$ cat src/rtl/fg_pkg.sv
// Shared types and default widths for the sample-to-PWM modulator.
// Dithering of the duty cycle is enabled by defining PWM_DITHER_EN.
package fg_pkg;

    localparam int DEFAULT_IN_W  = 16;
    localparam int DEFAULT_CNT_W = 10;

    typedef enum logic [1:0] {
        IDLE,
        ARM,
        RUN
    } pwm_state_t;

endpackage

$ cat src/rtl/pwm_sample_buffer.sv
// One-entry holding buffer between the generator sum stage and the PWM core.
// New samples are refused while the entry is occupied; the core empties it on a duty load.
module pwm_sample_buffer
    import fg_pkg::*;
#(
    parameter int IN_W = DEFAULT_IN_W
) (
    input  logic            clk,
    input  logic            reset,
    input  logic [IN_W-1:0] sample_in,
    input  logic            sample_valid,
    input  logic            consume,
    output logic            sample_ready,
    output logic [IN_W-1:0] buf_data,
    output logic            buf_full
);

    assign sample_ready = !buf_full;

    // A write and a consume can never coincide because writes need an empty entry.
    always_ff @(posedge clk or posedge reset) begin
        if (reset) begin
            buf_data <= '0;
            buf_full <= 1'b0;
        end else if (sample_valid && !buf_full) begin
            buf_data <= sample_in;
            buf_full <= 1'b1;
        end else if (consume) begin
            buf_full <= 1'b0;
        end
    end

endmodule

$ cat src/rtl/sample_pwm_modulator.sv
// Converts a stream of unsigned samples into a PWM waveform, one sample per period.
// Define PWM_DITHER_EN to carry the truncated fraction forward into later duty values.
module sample_pwm_modulator
    import fg_pkg::*;
#(
    parameter int IN_W  = DEFAULT_IN_W,
    parameter int CNT_W = DEFAULT_CNT_W
) (
    input  logic            clk,
    input  logic            reset,
    input  logic            enable,
    input  logic [IN_W-1:0] sample_in,
    input  logic            sample_valid,
    output logic            sample_ready,
    output logic            pwm,
    output logic            period_start,
    output logic            underrun
);

    localparam int FRAC_W = IN_W - CNT_W;
    localparam logic [CNT_W-1:0] CNT_MAX = {CNT_W{1'b1}};
    localparam logic [CNT_W-1:0] CNT_ONE = {{(CNT_W-1){1'b0}}, 1'b1};

    pwm_state_t       state;
    logic [CNT_W-1:0] cnt;
    logic [CNT_W-1:0] duty;
    logic [CNT_W-1:0] duty_next;
    logic [CNT_W-1:0] trunc_duty;
    logic [IN_W-1:0]  buf_data;
    logic             buf_full;
    logic             at_wrap;
    logic             consume;

    pwm_sample_buffer #(
        .IN_W(IN_W)
    ) u_buffer (
        .clk         (clk),
        .reset       (reset),
        .sample_in   (sample_in),
        .sample_valid(sample_valid),
        .consume     (consume),
        .sample_ready(sample_ready),
        .buf_data    (buf_data),
        .buf_full    (buf_full)
    );

    assign trunc_duty = buf_data[IN_W-1 -: CNT_W];
    assign at_wrap    = (cnt == CNT_MAX);
    assign consume    = enable && buf_full &&
                        ((state == ARM) || ((state == RUN) && at_wrap));

`ifdef PWM_DITHER_EN
    logic [FRAC_W-1:0] err;
    logic [FRAC_W:0]   err_sum;

    assign err_sum   = {1'b0, err} + {1'b0, buf_data[FRAC_W-1:0]};
    assign duty_next = (err_sum[FRAC_W] && (trunc_duty != CNT_MAX)) ?
                       trunc_duty + CNT_ONE : trunc_duty;

    // The fraction accumulator only advances when a duty value is actually taken.
    always_ff @(posedge clk or posedge reset) begin
        if (reset) begin
            err <= '0;
        end else if (consume) begin
            err <= err_sum[FRAC_W-1:0];
        end
    end
`else
    logic unused_frac;

    assign unused_frac = ^buf_data[FRAC_W-1:0];
    assign duty_next   = trunc_duty;
`endif

    // pwm lags cnt by one cycle; the duty swap happens on the same edge cnt wraps to zero.
    always_ff @(posedge clk or posedge reset) begin
        if (reset) begin
            state        <= IDLE;
            cnt          <= '0;
            duty         <= '0;
            pwm          <= 1'b0;
            period_start <= 1'b0;
            underrun     <= 1'b0;
        end else begin
            period_start <= 1'b0;
            underrun     <= 1'b0;
            if (!enable) begin
                state <= IDLE;
                cnt   <= '0;
                pwm   <= 1'b0;
            end else begin
                case (state)
                    IDLE: begin
                        cnt   <= '0;
                        pwm   <= 1'b0;
                        state <= ARM;
                    end
                    ARM: begin
                        cnt <= '0;
                        pwm <= 1'b0;
                        if (buf_full) begin
                            duty         <= duty_next;
                            state        <= RUN;
                            period_start <= 1'b1;
                        end
                    end
                    RUN: begin
                        pwm <= (cnt < duty);
                        cnt <= cnt + CNT_ONE;
                        if (at_wrap) begin
                            period_start <= 1'b1;
                            if (buf_full) begin
                                duty <= duty_next;
                            end else begin
                                underrun <= 1'b1;
                            end
                        end
                    end
                    default: begin
                        state <= IDLE;
                        cnt   <= '0;
                        pwm   <= 1'b0;
                    end
                endcase
            end
        end
    end

endmodule
$ cat config.mk
export PLATFORM = ihp-sg13g2
export DESIGN_NAME = sample_pwm_modulator
export DESIGN_NICKNAME = d
export VERILOG_FILES = /design/src/rtl/fg_pkg.sv /design/src/rtl/pwm_sample_buffer.sv /design/src/rtl/sample_pwm_modulator.sv
export SDC_FILE = /design/constraint.sdc
export NUM_CORES = 1
export LEC_CHECK = 0
export BUFFER_PORTS_ARGS = -buffer_cell sg13g2_buf_4
export CORE_ASPECT_RATIO = 1.1
export CORE_UTILIZATION = 56
export DETAILED_ROUTE_END_ITERATION = 8
export PLACE_DENSITY = 0.81
export SYNTH_ARGS = -nofsm -noshare
export SYNTH_HDL_FRONTEND = slang
export SYNTH_SLANG_ARGS = --single-unit
export TNS_END_PERCENT = 10
$ cat constraint.sdc
create_clock -name clk -period 1.65 [get_ports clk]
set_clock_uncertainty 0.05 [all_clocks]
set_input_delay 0.4125 -clock clk [delete_from_list [all_inputs] [get_ports clk]]
set_output_delay 0.4125 -clock clk [all_outputs]
set_load 0.03 [all_outputs]
$ cat ihp-sg13g2_excerpts/config.mk
# Some lines of ihp-sg13g2/config.mk
# The design's config.mk overrides what is set with ?=.
export DONT_USE_CELLS += \
sg13g2_lgcp_1 \
sg13g2_sighold \
sg13g2_slgcp_1 \
sg13g2_dfrbp_2
export CORE_MARGIN ?= 17.5
export PLACE_DENSITY ?= 0.65
export MIN_ROUTING_LAYER    ?= Metal2
export MAX_ROUTING_LAYER    ?= Metal5
$ cat ihp-sg13g2_excerpts/tech.lef
# Some lines of ihp-sg13g2/lef/sg13g2_tech.lef
LAYER Metal1
  TYPE ROUTING ;
  DIRECTION HORIZONTAL ;
  PITCH 0.42 ;
  WIDTH 0.16 ;
END Metal1
LAYER Metal2
  TYPE ROUTING ;
  DIRECTION VERTICAL ;
  PITCH 0.48 ;
  WIDTH 0.20 ;
END Metal2
LAYER Metal3
  TYPE ROUTING ;
  DIRECTION HORIZONTAL ;
  PITCH 0.42 ;
  WIDTH 0.20 ;
END Metal3
LAYER Metal4
  TYPE ROUTING ;
  DIRECTION VERTICAL ;
  PITCH 0.48 ;
  WIDTH 0.20 ;
END Metal4
LAYER Metal5
  TYPE ROUTING ;
  DIRECTION HORIZONTAL ;
  PITCH 0.42 ;
  WIDTH 0.20 ;
END Metal5
# Some lines of ihp-sg13g2/lef/sg13g2_stdcell.lef
SITE CoreSite
  CLASS CORE ;
  SIZE 0.48 BY 3.78 ;
END CoreSite
$ cat ihp-sg13g2_excerpts/setRC.tcl
# Some lines of ihp-sg13g2/setRC.tcl
# kohm/um and pF/um, for estimates until the routed wires are extracted.
set_layer_rc -layer Metal2 -resistance 2.53519E-03 -capacitance 1.69121E-04
set_layer_rc -layer Metal3 -resistance 1.54329E-03 -capacitance 1.82832E-04
set_layer_rc -layer Metal4 -resistance 6.31424E-04 -capacitance 1.66454E-04
set_layer_rc -layer Metal5 -resistance 6.84051E-04 -capacitance 8.57431E-05
set_wire_rc -signal -resistance 2.07259E-03 -capacitance 1.73072E-04
set_wire_rc -clock -resistance 2.48603E-03 -capacitance 1.44812E-04
$ cat ihp-sg13g2_excerpts/cells.lib
/* Parts of the Liberty data used for synthesis and timing (excerpt, values as in the source).
   Cells: for some kinds of gate, the type with the most total area after synthesis of the first
   run. Some cells of the worst setup path after layout of the first run are included. Delay tables
   are given for some arcs of that path, cut to the rows and columns near its slews and loads. Where
   several tables fit an arc's edges, the slowest sets its delay; tables that set no delay on this
   path are left out. The other tables are samples, cut to their first index points. Everything else
   is left out. */
/* ihp-sg13g2/lib/sg13g2_stdcell_typ_1p20V_25C.lib */
library (sg13g2_stdcell_typ_1p20V_25C) {
  delay_model : table_lookup;
  capacitive_load_unit (1,pf);
  leakage_power_unit : "1pW";
  time_unit : "1ns";
  voltage_unit : "1V";
  nom_temperature : 25;
  nom_voltage : 1.2;
  operating_conditions (sg13g2_stdcell_typ_1p20V_25C) {
    process : 1;
    temperature : 25;
    voltage : 1.2;
  }
  power_lut_template (POWER_7x7ds1) {
    variable_1 : input_transition_time;
    variable_2 : total_output_net_capacitance;
  }
  lu_table_template (TIMING_DELAY_7x7ds1) {
    variable_1 : input_net_transition;
    variable_2 : total_output_net_capacitance;
  }
  power_lut_template (passive_POWER_7x1ds1) {
    variable_1 : input_transition_time;
  }
  cell (sg13g2_a21o_1) {
    area : 12.7008;
    pin (X) {
      direction : "output";
      function : "((A1*A2)+B1)";
      max_capacitance : 0.3;
      timing () {
        related_pin : "A1";
        timing_sense : positive_unate;
        timing_type : combinational;
        when : "!B1";
        cell_fall (TIMING_DELAY_7x7ds1) {
          index_1 ("0.0966, 0.174");
          index_2 ("0.001, 0.0234, 0.039");
          values ( \
            "0.121914, 0.18623, 0.222115", \
            "0.142003, 0.208081, 0.244239" \
          );
        }
      }
    }
    pin (A1) {
      direction : "input";
      capacitance : 0.00271758;
    }
    pin (A2) {
      direction : "input";
      capacitance : 0.00280734;
    }
    pin (B1) {
      direction : "input";
      capacitance : 0.00263163;
    }
  }
  cell (sg13g2_buf_2) {
    area : 9.072;
    pin (X) {
      direction : "output";
      function : "A";
      max_capacitance : 0.6;
      timing () {
        related_pin : "A";
        timing_sense : positive_unate;
        timing_type : combinational;
        cell_fall (TIMING_DELAY_7x7ds1) {
          index_1 ("0.0186, 0.0966");
          index_2 ("0.001, 0.0468, 0.078, 0.1296");
          values ( \
            "0.0610477, 0.122568, 0.157706, 0.215185", \
            "0.0973287, 0.160149, 0.195372, 0.252816" \
          );
        }
      }
    }
    pin (A) {
      direction : "input";
      capacitance : 0.00261926;
    }
  }
  cell (sg13g2_dfrbpq_1) {
    area : 48.9888;
    cell_leakage_power : 510.516;
    pin (Q) {
      direction : "output";
      function : "IQ";
      max_capacitance : 0.3;
      timing () {
        related_pin : "CLK";
        timing_sense : non_unate;
        timing_type : rising_edge;
        cell_rise (TIMING_DELAY_7x7ds1) {
          index_1 ("0.0186, 0.0966");
          index_2 ("0.0234, 0.039, 0.0648");
          values ( \
            "0.221556, 0.264872, 0.336742", \
            "0.259702, 0.303134, 0.374646" \
          );
        }
      }
    }
    pin (CLK) {
      direction : "input";
      capacitance : 0.00276968;
      internal_power () {
        rise_power (passive_POWER_7x1ds1) {
          index_1 ("0.0186, 0.0966");
          values ( \
            "0.0110468, 0.0106605" \
          );
        }
      }
    }
    pin (D) {
      direction : "input";
      capacitance : 0.00141962;
    }
    pin (RESET_B) {
      direction : "input";
      capacitance : 0.00508666;
    }
    ff (IQ,IQN) {
      clear : "RESET_B'";
      clocked_on : "CLK";
      next_state : "D";
    }
  }
  cell (sg13g2_mux2_1) {
    area : 18.144;
    cell_leakage_power : 246.339;
    pin (X) {
      direction : "output";
      function : "(!S*A0)+(S*A1)";
      max_capacitance : 0.3;
      timing () {
        related_pin : "S";
        timing_sense : negative_unate;
        timing_type : combinational;
        when : "(A0 * !A1)";
        cell_rise (TIMING_DELAY_7x7ds1) {
          index_1 ("0.0186, 0.0966");
          index_2 ("0.001, 0.0234");
          values ( \
            "0.115562, 0.184804", \
            "0.148863, 0.218209" \
          );
        }
      }
      internal_power () {
        related_pin : "S";
        rise_power (POWER_7x7ds1) {
          index_1 ("0.0186, 0.0966, 0.174");
          index_2 ("0.001, 0.0234, 0.039");
          values ( \
            "0.00907677, 0.00945737, 0.00948487", \
            "0.00898543, 0.00934673, 0.00940513", \
            "0.00895423, 0.00924473, 0.00930633" \
          );
        }
      }
    }
    pin (A0) {
      direction : "input";
      capacitance : 0.00278055;
    }
    pin (A1) {
      direction : "input";
      capacitance : 0.00288461;
    }
    pin (S) {
      direction : "input";
      capacitance : 0.00505031;
    }
  }
  cell (sg13g2_nand4_1) {
    area : 10.8864;
    pin (Y) {
      direction : "output";
      function : "!(A*B*C*D)";
      max_capacitance : 0.3;
      timing () {
        related_pin : "D";
        timing_sense : negative_unate;
        timing_type : combinational;
        cell_fall (TIMING_DELAY_7x7ds1) {
          index_1 ("0.0186, 0.0966, 0.174");
          index_2 ("0.001, 0.0234");
          values ( \
            "0.0829563, 0.26089", \
            "0.108794, 0.289985", \
            "0.1265, 0.313436" \
          );
        }
      }
    }
    pin (A) {
      direction : "input";
      capacitance : 0.00287103;
    }
    pin (B) {
      direction : "input";
      capacitance : 0.00301034;
    }
    pin (C) {
      direction : "input";
      capacitance : 0.00302907;
    }
    pin (D) {
      direction : "input";
      capacitance : 0.00299934;
    }
  }
  cell (sg13g2_nor2_1) {
    area : 7.2576;
    cell_leakage_power : 82.9235;
    pin (Y) {
      direction : "output";
      function : "!(A+B)";
      max_capacitance : 0.3;
    }
    pin (A) {
      direction : "input";
      capacitance : 0.00304068;
    }
    pin (B) {
      direction : "input";
      capacitance : 0.00291906;
    }
  }
  cell (sg13g2_xnor2_1) {
    area : 14.5152;
    cell_leakage_power : 194.767;
    pin (Y) {
      direction : "output";
      function : "!(A^B)";
      max_capacitance : 0.3;
    }
    pin (A) {
      direction : "input";
      capacitance : 0.00562179;
    }
    pin (B) {
      direction : "input";
      capacitance : 0.00508831;
    }
  }
}
## The excerpt's cells in the synthesized netlist of the first run

Instances and area:

| library cell | number | total area (um^2) |
|---|---|---|
| dfrbpq_1 | 36 | 1763.6 |
| mux2_1 | 20 | 362.9 |
| nor2_1 | 14 | 101.6 |
| xnor2_1 | 6 | 87.1 |
| nand4_1 | 4 | 43.5 |
| a21o_1 | 1 | 12.7 |
| other types (18) | 57 | 529.8 |
| total | 138 | 2901.2 |

## Worst setup path after layout of the first run, arc by arc

Extracted parasitics: loads include the wires, and delays are computed at the effective capacitance, not at the whole load.

| launch | value |
|---|---|
| kind | flip-flop to flip-flop |
| clock arrival at the launching flip-flop | 0.2137 ns |

Arc by arc:

| library cell | timing arc | edges | wire delay to the input (ns) | slew at the input (ns) | load (pF) | arc delay (ns) | output arrival (ns) |
|---|---|---|---|---|---|---|---|
| dfrbpq_1 | CLK to Q | rise to rise | 0.0000 | 0.0407 | 0.0271 | 0.2424 | 0.4561 |
| nand4_1 | D to Y | rise to fall | 0.0003 | 0.1156 | 0.0181 | 0.2526 | 0.7090 |
| nor2_2 | A to Y | fall to rise | 0.0004 | 0.2279 | 0.0121 | 0.1262 | 0.8356 |
| nand4_1 | D to Y | rise to fall | 0.0001 | 0.0876 | 0.0090 | 0.1702 | 1.0059 |
| a21o_1 | A1 to X | fall to fall | 0.0001 | 0.1369 | 0.0208 | 0.1898 | 1.1958 |
| buf_2 | A to X | fall to fall | 0.0003 | 0.0809 | 0.0495 | 0.1550 | 1.3511 |
| mux2_1 | S to X | fall to rise | 0.0013 | 0.0852 | 0.0047 | 0.1553 | 1.5077 |

| at the end point | value |
|---|---|
| arrival time | 1.5077 ns |
| required time | 1.6936 ns |
| path slack | 0.1859 ns |

==> metrics.cfg, run 1 <==
[outcome]
status = completed

[final_layout]
drive_gt1_share_pct = 16.8
design_area_sq_um = 3320
final_cells = 173
regArea_sq_um = 1760
nFillCells = 222
diodes = 0
nNetsFinal = 191
final_common_cell = dfrbpq_1
syn2layout_area_growth_pct = 14.6
layout_common_cells = dfrbpq_1 (36), buf_4 (26), mux2_1 (20)
multi_input_area_sq_um = 1050

[floorplanning]
core_sq_um = 4900
die_w_microns = 104
taps = 0
start_util_pct = 59.3
die_y_microns = 110
num_rows = 19
die_area_sq_um = 11400
ios = 24

[clocking]
clk_pin_slew_ps = 40
cts_sinks = 36
cts_tree = done
cts-resized-gates = 0
cts_root_buf = buf_4
h-tree-depth = 3
cts_hold_buf = 0
insertion_delay_ps = 210
cts_max_path_buffers = 2
cts_buffers = 9
post_cts.repair.setup_buffers = 0

[grt]
grt_max_degree = 9
grt_pass1_wl_microns = 6310
grt_pass1_vias = 1060
overflow = 0
grtUsageTotal_pct = 5.07
grt_antenna_before_repair = 0

[timing]
drv_slew = 0
finalSetupTns_ps = 0
max_freq_mhz = 683
fanout_violations = 0
finalSetupViolCount = 0
whs_ps = 265
hold_viol_final = 0
min_period_ps = 1460
slew_headroom_pct = 90.9
worst_pin_slew_ps = 228
period_share_pct = 88.7
rsz0062_at_grt = no

[worst_setup_path]
rrSetupSlack_ps = 190
path_class = reg2reg
worstSetupEndpointType = flop
crit_fanout = 8
worstSetupStartpointType = flop
arrival_ps = 1510
reg2reg_depth = 6
required_ps = 1690
r2r-start = cnt[0]$_DFF_PP0_
r2r_end = duty[4]$_DFFE_PP0P_

[route]
wirelength_microns = 3830
drc_errors = 0
vias = 1025
drt-vias-per-instance = 5.92
final_antenna_net_count = 0
wire_per_inst_microns = 22.2
drt_pass1_iterations = 4
drtIter0Drc = 40

[min_path]
hp-class = reg2reg
holdPathStages = 1
hold_start = u_buffer.buf_data[7]$_DFFE_PP0P_
worstHoldEndpoint = duty[1]$_DFFE_PP0P_

[synth]
syn_area_sq_um = 2900
synth_cell_type_count = 24
syn_avg_cell_area_sq_um = 21.0
ys_ff_latch = 36
yosys_warnings = 1
synth_cells = 138
syn_nets = 158
synth.largest_area_cell = dfrbpq_1
synth.area.top_cells = dfrbpq_1 (61%), mux2_1 (13%), nor2_1 (3.5%)
yosysTopAreaCellShare_pct = 60.8
synth-seq-area-share_pct = 60.8

[power]
p_total_uw = 2390
leakage_uw = 0.120
peakVddDrop_v = 0.00775
power_density_nw_per_um2 = 718

[run]
maxCapViolCount = 0

[place]
gp_congestion = 0.467
placed_area_sq_um = 3170
port_buffers = 17
hpwl_microns = 2830
dp.cells = 160

==> layout make-up <==
cell class                 instances  share of cell area, %
sequential                        36                   53.1
multi-input combinational         90                   31.6
timing repair buffer              25                   9.28
clock buffer                       9                   3.93
inverter                           9                   1.47
clock inverter                     4                  0.655
==> state kept, by name, indices dropped and copies added, names as in the netlist <==
register	count
state	2
duty	10
underrun	1
cnt	10
pwm	1
period_start	1
u_buffer.buf_full	1
u_buffer.buf_data	10
==> cells by family after synthesis <==
logic type | Yosys count | synth area share [%]
XOR/XNOR | 9 | 4.50
buffers and inverters | 12 | 3.00
AO/OA/AOI/OAI | 11 | 4.00
flip-flops | 36 | 60.8
multiplexers | 20 | 12.5
AND/OR/NAND/NOR | 50 | 15.2
==> worst max-delay path by stage <==
stage / start / to / slack [ps] / depth (start not counted)
after floorplan: reset / cnt[0]$_DFF_PP0_ / 350 / 1
after global placement: cnt[0]$_DFF_PP0_ / duty[3]$_DFFE_PP0P_ / 250 / 6
after detailed placement: cnt[0]$_DFF_PP0_ / duty[3]$_DFFE_PP0P_ / 210 / 6
after CTS: cnt[0]$_DFF_PP0_ / duty[4]$_DFFE_PP0P_ / 170 / 6
after global routing: cnt[0]$_DFF_PP0_ / duty[6]$_DFFE_PP0P_ / 70 / 6
final: cnt[0]$_DFF_PP0_ / duty[4]$_DFFE_PP0P_ / 190 / 6
==> cell usage after synthesis <==
| library cell | instances |
|---|---|
| buf_8 | 1 |
| inv_1 | 9 |
| a21oi_1 | 2 |
| nor2_1 | 14 |
| buf_1 | 2 |
| and2_1 | 4 |
| o21ai_1 | 5 |
| a22oi_1 | 1 |
| nor4_1 | 2 |
| nor2b_1 | 9 |
| or2_1 | 1 |
| or4_1 | 1 |
| nand3_1 | 2 |
| xor2_1 | 3 |
| xnor2_1 | 6 |
| nand2_1 | 5 |
| or3_1 | 1 |
| nand2b_1 | 6 |
| mux2_1 | 20 |
| nor2_2 | 1 |
| a21o_1 | 1 |
| dfrbpq_1 | 36 |
| a221oi_1 | 2 |
| nand4_1 | 4 |
==> routing by layer <==
layer / GRT usage, % / vias to the layer above / wire [microns]
Metal5: 0 / - / 0
Metal3: 7.56 / 24 / 1540
Metal2: 13.4 / 434 / 2170
Metal1: - / 567 / -
Metal4: 0.128 / 0 / 126
==> critical path, cell delays in order, from the launching register on <==
cell and delay, ps:
dfrbpq_1 240, nand4_1 250, nor2_2 130, nand4_1 170
a21o_1 190, buf_2 150, mux2_1 160
==> where the power goes <==
part           internal, uW  switching, uW
clock                   207            190
combinational           227            119
sequential             1540            102
==> per-stage QoR <==
step           worst slack [ps]  util (%)
2_1_floorplan               354         -
3_3_place_gp                249      64.8
3_5_place_dp                207      64.8
4_1_cts                     166      67.9
5_1_grt                    71.7      67.9
6_report                    186      67.9
(Power assumes the default switching activity.)
==> inputs of run 2 (changes only) <==
--- a/config.mk
+++ b/config.mk
@@ -7,9 +7,9 @@
 export LEC_CHECK = 0
 export BUFFER_PORTS_ARGS = -buffer_cell sg13g2_buf_4
 export CORE_ASPECT_RATIO = 1.1
-export CORE_UTILIZATION = 56
+export CORE_UTILIZATION = 55
 export DETAILED_ROUTE_END_ITERATION = 8
-export PLACE_DENSITY = 0.81
+export PLACE_DENSITY = 0.8
 export SYNTH_ARGS = -nofsm -noshare
 export SYNTH_HDL_FRONTEND = slang
 export SYNTH_SLANG_ARGS = --single-unit
==> run 2 against run 1 <==
Effect of this change:
- via count is the same
- sequential power about the same
- non-clock buffer count stayed put
- critical endpoint is now duty[5]$_DFFE_PP0P_
- largest cell class unchanged
- largest power group unchanged
==> metrics.cfg, run 2 (synthesized netlist as in run 1, its figures left out) <==
[outcome]
status = completed

[place]
hpwl_microns = 2980
gp_congestion = 0.473
port_buffers = 17
post-place-ws_ps = 221

[grt]
grt_pass1_wl_microns = 6440
grtUsageTotal_pct = 5.17
grt_max_degree = 9
grt_antenna_before_repair = 0
overflow = 0
grt_pass1_vias = 1078

[floorplanning]
ios = 24
die_w_microns = 104
num_rows = 19
core_sq_um = 4930
die_area_sq_um = 11600
die_y_microns = 111
taps = 0
start_util_pct = 58.9

[timing]
worst_pin_slew_ps = 239
setup_ws_ps = 187
rsz0062_at_grt = no
slew_headroom_pct = 90.4
fanout_violations = 0
max_freq_mhz = 683
hold_viol_final = 0
finalSetupTns_ps = 0
period_share_pct = 88.7
drv_slew = 0
min_period_ps = 1460
finalSetupViolCount = 0

[clocking]
insertion_delay_ps = 220
cts_tree = done
post_cts.repair.setup_buffers = 0
cts-resized-gates = 0
cts_buffers = 9
h-tree-depth = 3
cts_root_buf = buf_4
cts_hold_buf = 0
cts_sinks = 36
clk_pin_slew_ps = 40
cts_max_path_buffers = 2

[final_layout]
top_regs = cnt x10, duty x10, u_buffer.buf_data x10
layout_common_cells = dfrbpq_1 (36), buf_4 (26), mux2_1 (20)
regArea_sq_um = 1760
final_common_cell = dfrbpq_1
diodes = 0
nNetsFinal = 191
nFillCells = 222
drive_gt1_share_pct = 16.2
syn2layout_area_growth_pct = 14.5
multi_input_area_sq_um = 1050

[worst_setup_path]
worstSetupEndpointType = flop
required_ps = 1700
path_class = reg2reg
crit_fanout = 8
worstSetupStartpointType = flop
arrival_ps = 1510

[route]
final_antenna_net_count = 0
drt-vias-per-instance = 5.92
drt_pass1_iterations = 5
drtIter0Drc = 66
drc_errors = 0
vias = 1025
wirelength_microns = 3810
wire_per_inst_microns = 22.0

[power]
leakage_uw = 0.123
peakVddDrop_v = 0.00421
power_density_nw_per_um2 = 718

[min_path]
hp-class = reg2reg

[run]
maxCapViolCount = 0

run 2: changes by cell type in the layout (fill, tap and decap cells not counted):
cell | before | now
buf_2 | 2 | 1
buf_1 | 6 | 7
run 2: critical path, cell delays in order, from the launching register on:
cell and delay (ps):
dfrbpq_1 240, nand4_1 260, nor2_2 130, nand4_1 160, a21o_1 190, buf_2 160, mux2_1 150
run 2: per-stage QoR:
stage / total power, uW / util, % / area [sq um] / cells / hold slack (ps)
2_1_floorplan: 1900 / - / 2900 / 138 / 243
3_3_place_gp: 1980 / 64.3 / 3170 / 160 / 257
3_5_place_dp: 2000 / 64.3 / 3170 / 160 / 261
4_1_cts: 2410 / 67.4 / 3320 / 173 / 273
5_1_grt: 2500 / 67.4 / 3320 / 173 / 282
6_report: 2390 / 67.4 / 3320 / 173 / 266
run 2: area by class of cell:
cell class / count / area share [%]
sequential: 36 / 53.1
multi-input combinational: 90 / 31.6
timing repair buffer: 25 / 9.23
clock buffer: 9 / 3.93
inverter: 9 / 1.47
clock inverter: 4 / 0.655
run 2: path summary, 6_finish.rpt:
kind                       cells past startpoint                start  slack, ps                           endpoint
hold / removal                                 1  duty[0]$_DFFE_PP0P_        270                duty[0]$_DFFE_PP0P_
min in group asynchronous                      2                reset        450  u_buffer.buf_data[15]$_DFFE_PP0P_
hold reg to reg                                1  duty[0]$_DFFE_PP0P_        270                duty[0]$_DFFE_PP0P_
setup reg to reg                               6     cnt[0]$_DFF_PP0_        190                duty[5]$_DFFE_PP0P_
max in group asynchronous                      3                reset        800                   cnt[7]$_DFF_PP0_
setup / recovery                               6     cnt[0]$_DFF_PP0_        190                duty[5]$_DFFE_PP0P_
run 2: metal layers:
layer	vias up	track usage [%]	wire length, microns
Metal4	2	0	86
Metal3	16	8.03	1570
Metal2	440	13.3	2140
Metal5	-	0	18
Metal1	567	-	-
run 2: power breakdown:
| part | internal (uW) | switching, uW |
|---|---|---|
| Clock | 207 | 195 |
| Combinational | 226 | 115 |
| Sequential | 1540 | 104 |
==> inputs of run 3 (changes only) <==
--- a/config.mk
+++ b/config.mk
@@ -5,11 +5,12 @@
 export SDC_FILE = /design/constraint.sdc
 export NUM_CORES = 1
 export LEC_CHECK = 0
+export ABC_AREA = 1
 export BUFFER_PORTS_ARGS = -buffer_cell sg13g2_buf_4
 export CORE_ASPECT_RATIO = 1.1
 export CORE_UTILIZATION = 55
 export DETAILED_ROUTE_END_ITERATION = 8
-export PLACE_DENSITY = 0.8
+export PLACE_DENSITY = 0.79
 export SYNTH_ARGS = -nofsm -noshare
 export SYNTH_HDL_FRONTEND = slang
 export SYNTH_SLANG_ARGS = --single-unit
==> run 3 against run 2 <==
Effect of this change:
- combinational power up 19%
- clock-buffer cell count unchanged
- die area up 2.7%
- critical path depth up 4
- first-iteration DRC count up 12%
- largest power group unchanged
- total power up 2.0%
- hold slack worse by 27 ps
- final area up 5.0%
- critical endpoint is now duty[1]$_DFFE_PP0P_
- highest routed layer is now Metal4
- sequential share of layout area down 2.5 points
- sequential power about the same
- synthesized area up 4.0%
- critical path type unchanged
- via count up 15%
==> metrics.cfg, run 3 <==
[outcome]
status = completed

[worst_setup_path]
arrival_ps = 1590
worstSetupEndpointType = flop
crit_buf_inv = 2
worstSetupStartpointType = flop
crit_family = simple AND/OR/NAND/NOR gates
required_ps = 1700
critPathMostFrequentCell = nand2_2
path_cells = nand3_1 -> nor2_2 -> nand4_1 -> buf_2 -> nor3_2 -> nand3_1 -> nand2_2 -> buf_4 -> nand2_2 -> nand2_2
crit_fanout = 7
slowest_stage = dfrbpq_1
cp_slowest_stage_delay_ps = 230
path_class = reg2reg

[place]
hpwl_microns = 3290
gp_congestion = 0.486
port_buffers = 17

[grt]
grt_max_degree = 9
overflow = 0
grtUsageTotal_pct = 5.48
grt_antenna_before_repair = 0
grt_pass1_vias = 1212
grt_pass1_wl_microns = 7060

[route]
drt-vias-per-instance = 5.46
drtIter0Drc = 74
vias = 1179
wl_metal4_microns = 106
wirelength_metal2_microns = 2720
metal3_wirelength_microns = 1480
drt_pass1_iterations = 4
wirelength_microns = 4310
final_antenna_net_count = 0
wire_per_inst_microns = 20.0
drc_errors = 0

[final_layout]
nFillCells = 258
nNetsFinal = 234
final_common_cell = dfrbpq_1
multi_input_area_sq_um = 1050
layout_common_cells = dfrbpq_1 (36), inv_1 (30), buf_4 (27)
syn2layout_area_growth_pct = 15.6
diodes = 0
regArea_sq_um = 1760
top_regs = cnt x10, duty x10, u_buffer.buf_data x10
drive_gt1_share_pct = 22.7

[clocking]
h-tree-depth = 3
cts_root_buf = buf_4
cts_buffers = 9
cts_sinks = 36
cts-resized-gates = 0
clk_pin_slew_ps = 40
insertion_delay_ps = 220
cts_max_path_buffers = 2
cts_tree = done

[timing]
whs_ps = 239
drv_slew = 0
fanout_violations = 0
worst_pin_slew_ps = 269
min_period_ps = 1540
slew_headroom_pct = 89.3
hold_viol_final = 0
finalSetupTns_ps = 0
max_freq_mhz = 650
rsz0062_at_grt = no
period_share_pct = 93.2
finalSetupViolCount = 0

[synth]
synth.largest_area_cell = dfrbpq_1
synth_most_common_cell = dfrbpq_1
yosysTopAreaCellShare_pct = 58.5
syn_nets = 194
synth_common_cells = dfrbpq_1 (36), inv_1 (26), nand2_1 (20)
yosys_warnings = 1
synth_cells = 174
syn_area_sq_um = 3020
synth_cell_type_count = 20
synth_top_flop_cell = dfrbpq_1
syn_avg_cell_area_sq_um = 17.3
synth-seq-area-share_pct = 58.5
ys_ff_latch = 36
synth.area.top_cells = dfrbpq_1 (58%), nand2_2 (6.9%), mux2_1 (6.0%)

[power]
power_density_nw_per_um2 = 698
leakage_uw = 0.135
peakVddDrop_v = 0.00774

[run]
maxCapViolCount = 0

[floorplanning]
ios = 24
num_rows = 20
die_y_microns = 113
die_w_microns = 106
taps = 0
die_area_sq_um = 11900
core_sq_um = 5300
start_util_pct = 57.0

[min_path]
hp-class = reg2reg

==> run 3: cell types whose count changed after synthesis, sizes merged, moves of 8 or more <==
cell   before  now
nor3        0   12
inv         9   26
nor2b       9    1
nand3       2   12
nand2       5   39
mux2       20   10
==> run 3: cell type report <==
type                    instances  area share (%)
clock buffers                   9            3.74
clock inverters                 4           0.624
inverters                      26            4.06
multi-input cells             107            30.2
flip-flops and latches         36            50.5
repair buffers                 34            10.9
==> run 3: worst paths after layout <==
| check | startpoint | endpoint | slack (ps) | depth (start not counted) |
|---|---|---|---|---|
| max | cnt[0]$_DFF_PP0_ | duty[1]$_DFFE_PP0P_ | 110 | 10 |
| min | u_buffer.buf_data[8]$_DFFE_PP0P_ | duty[2]$_DFFE_PP0P_ | 240 | 2 |
| max reg2reg | cnt[0]$_DFF_PP0_ | duty[1]$_DFFE_PP0P_ | 110 | 10 |
| min reg2reg | u_buffer.buf_data[8]$_DFFE_PP0P_ | duty[2]$_DFFE_PP0P_ | 240 | 2 |
| max in group asynchronous | reset | duty[3]$_DFFE_PP0P_ | 680 | 4 |
| min in group asynchronous | reset | u_buffer.buf_data[13]$_DFFE_PP0P_ | 500 | 2 |
==> run 3: stage by stage <==
stage,setup slack [ps],util [%],total power (uW),cells,cell area [sq um]
CTS,45.4,65.0,2440,210,3440
global route,7.31,65.9,2550,216,3490
global placement,145,62.1,2010,197,3290
finish,112,65.9,2440,216,3490
floorplan,354,-,1930,174,3020
detailed placement,66.0,62.1,2050,197,3290
==> run 3: what timing repair did <==
| item | in CTS | in global routing |
|---|---|---|
| hold buffers | 0 | 0 |
| setup endpoints to repair | 0 | 8 |
| setup buffers | 0 | 6 |
==> run 3: kinds of logic (layout without fill, tap and decap cells) <==
family | Yosys count | after routing | share of synthesized area (%)
and+or+nand+nor | 86 | 86 | 25.3
DFF | 36 | 36 | 58.5
buffers and inverters | 31 | 73 | 6.68
AOI/OAI and AO/OA | 11 | 11 | 3.60
muxes | 10 | 10 | 6.01
==> run 3: routing by layer <==
| layer | share of wire, % | track usage [%] | vias to the layer above |
|---|---|---|---|
| Metal4 | 2.5 | 0 | 0 |
| Metal5 | 0 | 0 | - |
| Metal1 | - | - | 670 |
| Metal3 | 34 | 7.11 | 24 |
| Metal2 | 63 | 16.0 | 485 |
==> run 3: power breakdown <==
group,internal (uW),switching (uW)
combinational,209,198
clock,207,188
sequential,1530,106
==> run 3: tightest hold or removal path: stages (launching register included) <==
cell      delay [ps]
dfrbpq_1         190
nand2_2           40
nand2_2           30
